<file path="config.mk">
export PLATFORM = ihp-sg13g2
export DESIGN_NAME = dds_voice_engine
export DESIGN_NICKNAME = d
export VERILOG_FILES = /design/src/rtl/dds_voice_engine.sv
export SDC_FILE = /design/constraint.sdc
export NUM_CORES = 1
export LEC_CHECK = 0
export BUFFER_PORTS_ARGS = -buffer_cell sg13g2_buf_2
export CORE_MARGIN = 20
export CORE_UTILIZATION = 45
export CTS_CLUSTER_SIZE = 7
export DETAILED_ROUTE_END_ITERATION = 8
export REMOVE_ABC_BUFFERS = 1
export SYNTH_ARGS = -nofsm -noshare
export SYNTH_HDL_FRONTEND = slang
export SYNTH_SLANG_ARGS = --single-unit
</file>
<file path="constraint.sdc">
create_clock -name clk_in -period 4.4 [get_ports clk_in]
set_input_delay 0 -clock clk_in [delete_from_list [all_inputs] [get_ports clk_in]]
set_output_delay 0 -clock clk_in [all_outputs]
set_load 0.1 [all_outputs]
</file>
<file path="src/rtl/dds_voice_engine.sv">
// Multi-channel DDS tone generator with a built-in sample sequencer and saturating mixer.
// Optional noise waveforms (codes 4-7) are enabled by defining DDS_NOISE_EN.
module dds_voice_engine #(
    parameter int unsigned NUM_CH     = 4,
    parameter int unsigned PHASE_W    = 16,
    parameter int unsigned VOL_W      = 8,
    parameter int unsigned OUT_W      = 16,
    parameter int unsigned SAMPLE_DIV = 1024
) (
    input  logic                       clk_in,
    input  logic                       reset_n_in,
    input  logic                       wr_en_in,
    input  logic [$clog2(NUM_CH)+1:0]  addr_in,
    input  logic [PHASE_W-1:0]         data_in,
    output logic [OUT_W-1:0]           sample_out,
    output logic                       sample_valid_out,
    input  logic                       sample_ready_in,
    output logic                       overrun_out,
    output logic                       busy_out
);
    localparam int unsigned CH_W  = $clog2(NUM_CH);
    localparam int unsigned DIV_W = $clog2(SAMPLE_DIV);
    localparam int unsigned SHIFT = OUT_W - 1 - VOL_W;

    typedef enum logic [1:0] {S_IDLE, S_PHASE, S_MIX, S_LOAD} state_t;
    state_t state, state_nxt;

    logic [PHASE_W-1:0] incr [NUM_CH];
    logic [PHASE_W-1:0] acc  [NUM_CH];
    logic [VOL_W-1:0]   vol  [NUM_CH];
    logic [2:0]         wave [NUM_CH];
    logic [NUM_CH-1:0]  en, bits;
    logic               run;
    logic [DIV_W-1:0]   div;
    logic [CH_W-1:0]    idx;
    logic signed [OUT_W-1:0] mix, mix_base, mix_sat;
    logic signed [OUT_W:0]   amp, contrib, sum;
    logic [PHASE_W-1:0] acc_new;
    logic               bit_new, last_ch, clr_ovr, clr_acc;
    logic [1:0]         field;
    logic [CH_W-1:0]    wch;

    assign field   = addr_in[CH_W+1:CH_W];
    assign wch     = addr_in[CH_W-1:0];
    assign clr_ovr = wr_en_in && field == 2'd3 && data_in[1];
    assign clr_acc = wr_en_in && field == 2'd3 && data_in[2];
    assign last_ch = idx == CH_W'(NUM_CH - 1);

    function automatic logic wave_lut(input logic [2:0] p, input logic [1:0] w);
        case (w)
            2'd1:    return p == 3'd7;
            2'd2:    return p >= 3'd6;
            2'd3:    return p >= 3'd5;
            default: return p[2];
        endcase
    endfunction

    always_ff @(posedge clk_in or negedge reset_n_in) begin
        if (!reset_n_in) begin
            for (int unsigned i = 0; i < NUM_CH; i++) begin
                incr[i] <= '0;
                vol[i]  <= '0;
                wave[i] <= '0;
            end
            en  <= '0;
            run <= 1'b0;
        end else if (wr_en_in) begin
            case (field)
                2'd0: incr[wch] <= data_in;
                2'd1: vol[wch]  <= data_in[VOL_W-1:0];
                2'd2: begin
                    wave[wch] <= data_in[2:0];
                    en[wch]   <= data_in[3];
                end
                default: run <= data_in[0];
            endcase
        end
    end

`ifdef DDS_NOISE_EN
    logic        carry, lfsr_step;
    logic [14:0] lfsr, lfsr_nxt;
    assign {carry, acc_new} = {1'b0, acc[idx]} + {1'b0, incr[idx]};
    assign lfsr_nxt  = {lfsr[13:0], lfsr[14] ^ lfsr[13]};
    assign lfsr_step = state == S_PHASE && wave[idx][2] && carry;
    assign bit_new   = wave[idx][2] ? (lfsr_step ? lfsr_nxt[0] : lfsr[0])
                                    : wave_lut(acc_new[PHASE_W-1 -: 3], wave[idx][1:0]);
    always_ff @(posedge clk_in or negedge reset_n_in) begin
        if (!reset_n_in)    lfsr <= 15'h0001;
        else if (lfsr_step) lfsr <= lfsr_nxt;
    end
`else
    assign acc_new = acc[idx] + incr[idx];
    assign bit_new = wave_lut(acc_new[PHASE_W-1 -: 3], wave[idx][2] ? 2'd0 : wave[idx][1:0]);
`endif

    // One guard bit is enough: each step adds at most one amp, which fits in OUT_W-1 bits.
    always_comb begin
        mix_base = (idx == '0) ? '0 : mix;
        amp      = (OUT_W+1)'(vol[idx]) << SHIFT;
        if (!en[idx])      contrib = '0;
        else if (bits[idx]) contrib = amp;
        else                contrib = -amp;
        sum = {mix_base[OUT_W-1], mix_base} + contrib;
        if (sum[OUT_W] != sum[OUT_W-1])
            mix_sat = sum[OUT_W] ? {1'b1, {(OUT_W-1){1'b0}}} : {1'b0, {(OUT_W-1){1'b1}}};
        else
            mix_sat = sum[OUT_W-1:0];
    end

    always_ff @(posedge clk_in or negedge reset_n_in) begin
        if (!reset_n_in) state <= S_IDLE;
        else             state <= state_nxt;
    end

    always_comb begin
        state_nxt = state;
        case (state)
            S_IDLE:  if (run && div == '0) state_nxt = S_PHASE;
            S_PHASE: if (last_ch) state_nxt = S_MIX;
            S_MIX:   if (last_ch) state_nxt = S_LOAD;
            default: state_nxt = S_IDLE;
        endcase
    end

    always_comb begin
        busy_out = state != S_IDLE;
    end

    always_ff @(posedge clk_in or negedge reset_n_in) begin
        if (!reset_n_in) begin
            for (int unsigned i = 0; i < NUM_CH; i++) acc[i] <= '0;
            bits             <= '0;
            mix              <= '0;
            div              <= '0;
            idx              <= '0;
            sample_out       <= '0;
            sample_valid_out <= 1'b0;
            overrun_out      <= 1'b0;
        end else begin
            if (!run)                              div <= '0;
            else if (div == DIV_W'(SAMPLE_DIV - 1)) div <= '0;
            else                                   div <= div + 1'b1;

            if (state != state_nxt)                       idx <= '0;
            else if (state == S_PHASE || state == S_MIX) idx <= idx + 1'b1;

            if (clr_acc)
                for (int unsigned i = 0; i < NUM_CH; i++) acc[i] <= '0;
            else if (state == S_PHASE)
                acc[idx] <= acc_new;

            if (state == S_PHASE) bits[idx] <= bit_new;
            if (state == S_MIX)   mix <= mix_sat;

            if (state == S_LOAD) begin
                sample_out       <= mix;
                sample_valid_out <= 1'b1;
            end else if (sample_valid_out && sample_ready_in) begin
                sample_valid_out <= 1'b0;
            end

            if (clr_ovr)
                overrun_out <= 1'b0;
            else if (state == S_LOAD && sample_valid_out && !sample_ready_in)
                overrun_out <= 1'b1;
        end
    end
endmodule

</file>
# ---- Word level (Yosys, flattened, before mapping)
# Index checks and enable logic that the tools add are counted.
dict set report totals {
  reg_bits 229
  input_bits 24
  output_inout_bits 19
  elab_cells 140
}
dict set report op_classes {
  n_addsub 5
  magnitude_cmp 10
  eq_ne 14
  mux 55
  bitwise 3
  n_reduce_logical 27
}
# op n
set op_table {}
lappend op_table {{$mux 16} 9}
lappend op_table {{$bwmux 64} 2}
lappend op_table {{$mux 64} 2}
lappend op_table {{$bmux 16 s2} 2}
lappend op_table {{$demux 16 s2} 2}
lappend op_table {{$mux 17} 2}
lappend op_table {{$bwmux 32} 1}
lappend op_table {{$mux 8} 3}
lappend op_table {{$mux 10} 2}
lappend op_table {{$add 17x17->17} 1}
lappend op_table {{$neg 15->17} 1}
lappend op_table {{$add 16x16->16} 1}
lappend op_table {{$bmux 8 s2} 1}
lappend op_table {{$demux 8 s2} 1}
lappend op_table {{$eq 2x2->1 const B} 7}
lappend op_table {{$bwmux 12} 1}
lappend op_table {{$ge 3x3->1 const B} 4}
lappend op_table {{$mux 2} 6}
lappend op_table {{$logic_and 1x1->1} 11}
lappend op_table {{$add 10x1->10 const B} 1}
lappend op_table {{$eq 10x10->1 const B} 1}
lappend op_table {{$logic_not 10->1} 1}
lappend op_table {{$reduce_bool 2->1} 5}
lappend op_table {{$mux 3} 3}
lappend op_table {{other kinds (23)} 44}

# ---- Longest topological paths before layout
dict set report depth {
  ltp_word 10
  depth_mapped 17
}

# ---- Worst setup path before layout
# OpenSTA, ideal clock, no wires.
dict set report synth_path {
  kind {register -> register}
  from {register idx[1]}
  to {register mix[13]}
  setup_ns 0.128
  t_arrival_ns 2.016
  required_time_ns 4.272
  path_slack_ns 2.256
  path_stages_with_launch 16
  n_path_buf 5
  synth_period_minus_slack_ns 2.144
  cell_sequence {dfrbpq_1 -> buf_16 -> buf_16 -> mux4_1 -> buf_8 -> or4_1 -> a21oi_1 -> a221oi_1 -> o21ai_1 -> a21o_2 -> buf_8 -> a221oi_1 -> or4_1 -> buf_8 -> and2_1 -> o21ai_1}
}
dict set report synth_between {
  elab_chain_cells 10
  elab_cells_between_ends 17
  cone_classes {add/sub: 2; eq/ne: 1; mux: 12; bitwise: 1; reduce/logical: 1}
}
# item line_no
set synth_lines {}
lappend synth_lines {{start, declared} 35} ;# logic [CH_W-1:0] idx;
lappend synth_lines {{start signal, assigned} 146} ;# else if (state == S_PHASE || state == S_MIX) idx <= idx + 1'b1;
lappend synth_lines {{$not 2->3 (implied by the code)} 100} ;# amp = (OUT_W+1)'(vol[idx]) << SHIFT;
lappend synth_lines {{$bmux 8 s2} 100}
lappend synth_lines {{$mux 8 (implied by the code) (2 in a row)} 100}
lappend synth_lines {{$neg 15->17} 103} ;# else contrib = -amp;
lappend synth_lines {{$mux 17} 102} ;# else if (bits[idx]) contrib = amp;
lappend synth_lines {{$mux 17} 101} ;# if (!en[idx]) contrib = '0;
lappend synth_lines {{$add 17x17->17 *} 104} ;# sum = {mix_base[OUT_W-1], mix_base} + contrib;
lappend synth_lines {{$mux 16 or $ne 1x1->1 (tied branches)} {106, 105}}
lappend synth_lines {{$mux 16 *} 105} ;# if (sum[OUT_W] != sum[OUT_W-1])
lappend synth_lines {{end signal, assigned} 154} ;# if (state == S_MIX) mix <= mix_sat;
lappend synth_lines {{end, declared} 36} ;# logic signed [OUT_W-1:0] mix, mix_base, mix_sat;
# Mark *: on every way between the ends. The rest lies on a longest branch, timed or not. The select of a mux whose other input is x is not followed.
# A chain may end at the register's enable or synchronous reset.

# ---- Worst setup path in the final report
dict set report layout_path {
  from {register idx[0]}
  to {register bits[0]}
}
dict set report layout_between {
  elab_chain_cells 8
  elab_cells_between_ends 25
  cone_classes {add/sub: 1; order compare: 4; eq/ne: 4; mux: 14; bitwise: 1; reduce/logical: 1}
}
# item line_no
set layout_lines {}
lappend layout_lines {{$not 2->3 (implied by the code)} {93, 94}}
lappend layout_lines {{$bmux 16 s2 or $bmux 3 s2 (tied branches)} {93, 94}}
lappend layout_lines {{$mux 16 (implied by the code) or $mux 3 (tied branches) (2 in a row)} {93, 94}}
lappend layout_lines {{$add 16x16->16 or $mux 2 (tied branches)} {93, 94}}
lappend layout_lines {{$ge 3x3->1 (tied with other cells)} 53} ;# 2'd3: return p >= 3'd5;
lappend layout_lines {{$pmux 1 s3} 50} ;# case (w)
lappend layout_lines {{$bwmux 4 *} 153} ;# if (state == S_PHASE) bits[idx] <= bit_new;
lappend layout_lines {{end signal, assigned by index} 153}
lappend layout_lines {{end, declared} 32} ;# logic [NUM_CH-1:0] en, bits;
# Marked as above.

==> impl_metrics.py <==
metrics = {
    "run_status": {
        "status": "finished clean",
    },
    "sta": {
        "maxSlewViolCount": 0,
        "tightestPinTransition_ps": 604.9,
        "skew_ps": 8.887,
        "min_period_ps": 3127,
        "rsz0062_at_grt": "false",
        "worst_slack_ps": 1273,
        "setup_viol": 0,
        "setup_tns_ps": 0,
        "min_period_over_period_pct": 71.08,
        "hold_viol": 0,
        "max_freq_mhz": 319.8,
        "relSlewSlack_pct": 75.87,
        "fanout_violations": 0,
    },
    "detailed_routing": {
        "drt-initial-drc-count": 354,
        "avgRoutedWirePerCell_um": 30.12,
        "routed_via_density": 6.695,
        "ant_nets": 0,
        "firstDrtPassIters": 4,
        "wl_mm": 36.27,
        "drcViolationCount": 0,
        "dr_total_vias": 8061,
    },
    "die": {
        "fp.dieH_um": 257.6,
        "ios": 43,
        "start_util_pct": 46.30,
        "die-area_mm2": 0.06637,
        "fp-row-count": 56,
        "tap_cells": 0,
        "die_w_um": 257.6,
        "coreArea_mm2": 0.04603,
    },
    "setup_path": {
        "crit_arrival_ps": 3300,
        "crit_type": "register to register",
        "end_kind": "register",
        "cp_common_cell": "buf_1",
        "required_ps": 4570,
        "crit_path_start_kind": "register",
        "crit_buf_inv": 3,
        "slowest_delay_ps": 340,
        "worst-path-max-fanout": 8,
        "crit_path_top_delay_cell": "mux4_1",
        "critPathTopFamily": "buffers and inverters",
        "worstPathCellList": "buf_1 > buf_1 > buf_1 > mux4_1 > a22oi_1 > or2_1 > a22oi_1 > or2_1 > a221oi_1 > xnor2_1 > and3_1 > nor3_1 > a21oi_2 > mux2_1",
    },
    "grt": {
        "grt_start_max_net_pins": 9,
        "antenna_found_initial": 0,
        "grt_overflow": 0,
        "grt_usage_pct": 7.302,
        "grt_pass1_vias": 8681,
        "grt_pass1_wl_mm": 58.01,
    },
    "synthesis": {
        "synth_cell_type_count": 38,
        "synth.avg_cell_area_um2": 19.46,
        "seq_area_frac_synth_pct": 49.89,
        "yosys_warnings": 1,
        "synth-main-ff-cell": "dfrbpq_1",
        "netlist.area_leader.share_pct": 49.89,
        "yosys.area.top_type": "dfrbpq_1",
        "ys_ff_latch": 217,
        "netlist_area_mm2": 0.02131,
        "synth_area_leaders": "dfrbpq_1, mux2_1, mux4_1",
        "synth_cells": 1095,
    },
    "clock_tree": {
        "cts_sinks": 217,
        "clk_pin_slew_ps": 20,
        "clk_path_buf_depth": 3,
        "root_buffer": "buf_8",
        "cts_made_buffers": 40,
        "clkLatencyLatePin_ps": 290,
        "cts_tree": "done",
        "htreeDepth": 3,
    },
    "min_path": {
        "hp-class": "primary input to register",
    },
    "power": {
        "power.switching_fraction_pct": 29.67,
        "pwr-share-seq_pct": 44.0,
        "power_density_mw_per_mm2": 361.0,
        "power.switching_mw": 2.512,
        "clkPwrFrac_pct": 21.3,
        "combPwrFrac_pct": 34.7,
        "power.leakage_nw": 1574,
        "internal_power_mw": 5.952,
        "vdd_ir_drop_max_mv": 4.494,
    },
    "layout": {
        "multi_input_comb_area_mm2": 0.009618,
        "drive_gt1_share_pct": 7.890,
        "nets": 1229,
        "num-fill-cells": 2475,
        "diodes": 0,
        "seq_area_mm2": 0.01063,
        "area_growth_syn_to_layout_pct": 10.06,
    },
    "placement": {
        "portBuffers": 42,
        "gp_congestion": 0.4699,
        "hpwl_mm": 27.06,
        "pre_cts_ws_ps": 1277,
    },
    "run": {
        "maxCapViolCount": 0,
    },
}
[placed cells by master (no fill, tap or decap), drive strengths merged, types with 11 or more instances in the layout]
cell	instances
or2	11
and2	23
inv	21
dfrbpq	217
a21o	13
nand2	122
nand2b	16
nor2	114
o21ai	44
mux4	47
nor3	43
a221oi	13
xnor2	41
mux2	129
a21oi	59
nand3	21
a22oi	13
xor2	16
buf	186
dlygate4sd3	18
[worst paths after layout]
| check | from | endpoint | slack [ps] | cells after the start |
|---|---|---|---|---|
| max | idx[0]$_DFFE_PN0P_ | bits[0]$_DFFE_PN0P_ | 1270 | 14 |
| min | addr_in[1] | incr[38]$_DFFE_PN0P_ | 60 | 3 |
| max reg2reg | idx[0]$_DFFE_PN0P_ | bits[0]$_DFFE_PN0P_ | 1270 | 14 |
| min reg2reg | sample_out[12]$_DFFE_PN0P_ | sample_out[12]$_DFFE_PN0P_ | 280 | 2 |
| max in group asynchronous | reset_n_in | incr[59]$_DFFE_PN0P_ | 2830 | 7 |
| min in group asynchronous | reset_n_in | wave[6]$_DFFE_PN0P_ | 330 | 2 |
[stage by stage]
stage	power, mW	area, µm²	hold slack [ps]	std cells	utilization, %
6_report	8.466	23450	58.87	1204	50.96
5_1_grt	8.892	23450	42.10	1204	50.96
4_1_cts	8.486	23450	33.45	1204	50.96
3_5_place_dp	6.659	21500	155.4	1145	46.70
3_3_place_gp	6.616	21500	145.7	1145	46.70
2_1_floorplan	5.998	20370	72.05	1000	-
[repair_timing]
| action | 4_1_cts | 5_1_grt |
|---|---|---|
| setup buffers | 0 | 0 |
| resized for setup | 0 | 0 |
| hold buffers | 18 | 0 |
| hold endpoints to repair | 84 | 0 |
[layer usage]
| layer | track usage (%) | routed length (µm) |
|---|---|---|
| Metal3 | 12.41 | 16930 |
| Metal2 | 17.26 | 18910 |
| Metal5 | 0 | 1 |
| Metal4 | 0 | 427 |
[worst register-to-register path: stages (launching register included)]
cell	delay, ps
dfrbpq_1	330
buf_1	270
buf_1	310
buf_1	300
mux4_1	340
a22oi_1	90
or2_1	130
a22oi_1	100
or2_1	140
a221oi_1	260
xnor2_1	250
and3_1	130
nor3_1	130
a21oi_2	110
mux2_1	130
[layout make-up]
| class | instances | share of cell area (%) |
|---|---|---|
| Multi-Input combinational cell | 762 | 41.01 |
| Timing Repair Buffer | 163 | 6.073 |
| Sequential cell | 217 | 45.32 |
| Inverter | 21 | 0.5028 |
| Clock buffer | 41 | 7.094 |
[cell usage after synthesis (all sizes together) (2+ instances only)]
cell,count
a21o,13
xor2,16
nand2,122
nor4,7
o21ai,44
mux4,47
nand4,7
buf,95
nor2,114
a22oi,13
nand3,21
a221oi,13
dfrbpq,217
nand2b,16
nor2b,7
mux2,129
and2,23
or2,11
or4,6
a21oi,59
xnor2,41
nor3,43
inv,21
and3,6
and4,2
[flip-flops by register name, summed over array words and instances, names as in the netlist]
name              flops
sample_valid_out      1
overrun_out           1
sample_out           10
run                   1
idx                   2
acc                  64
mix                  10
state                 2
bits                  4
en                    4
div                  10
vol                  32
incr                 64
wave                 12
[power groups by stage]
stage / combinational, mW / sequential [mW] / clock [mW]
2_1_floorplan: 2.13 / 3.87 / 0
5_1_grt: 3.23 / 3.78 / 1.89
6_report: 2.94 / 3.72 / 1.80
4_1_cts: 2.94 / 3.73 / 1.82
3_3_place_gp: 2.87 / 3.75 / 0
3_5_place_dp: 2.91 / 3.75 / 0
[cell families after synthesis]
family	after synthesis	synth area share, %
compound gates	142	6.818
buf+inv	116	4.981
xor+xnor	57	3.883
mux	176	19.39
simple gates	387	15.05
flops	217	49.89
No activity file was read; power rests on OpenSTA's default activity.
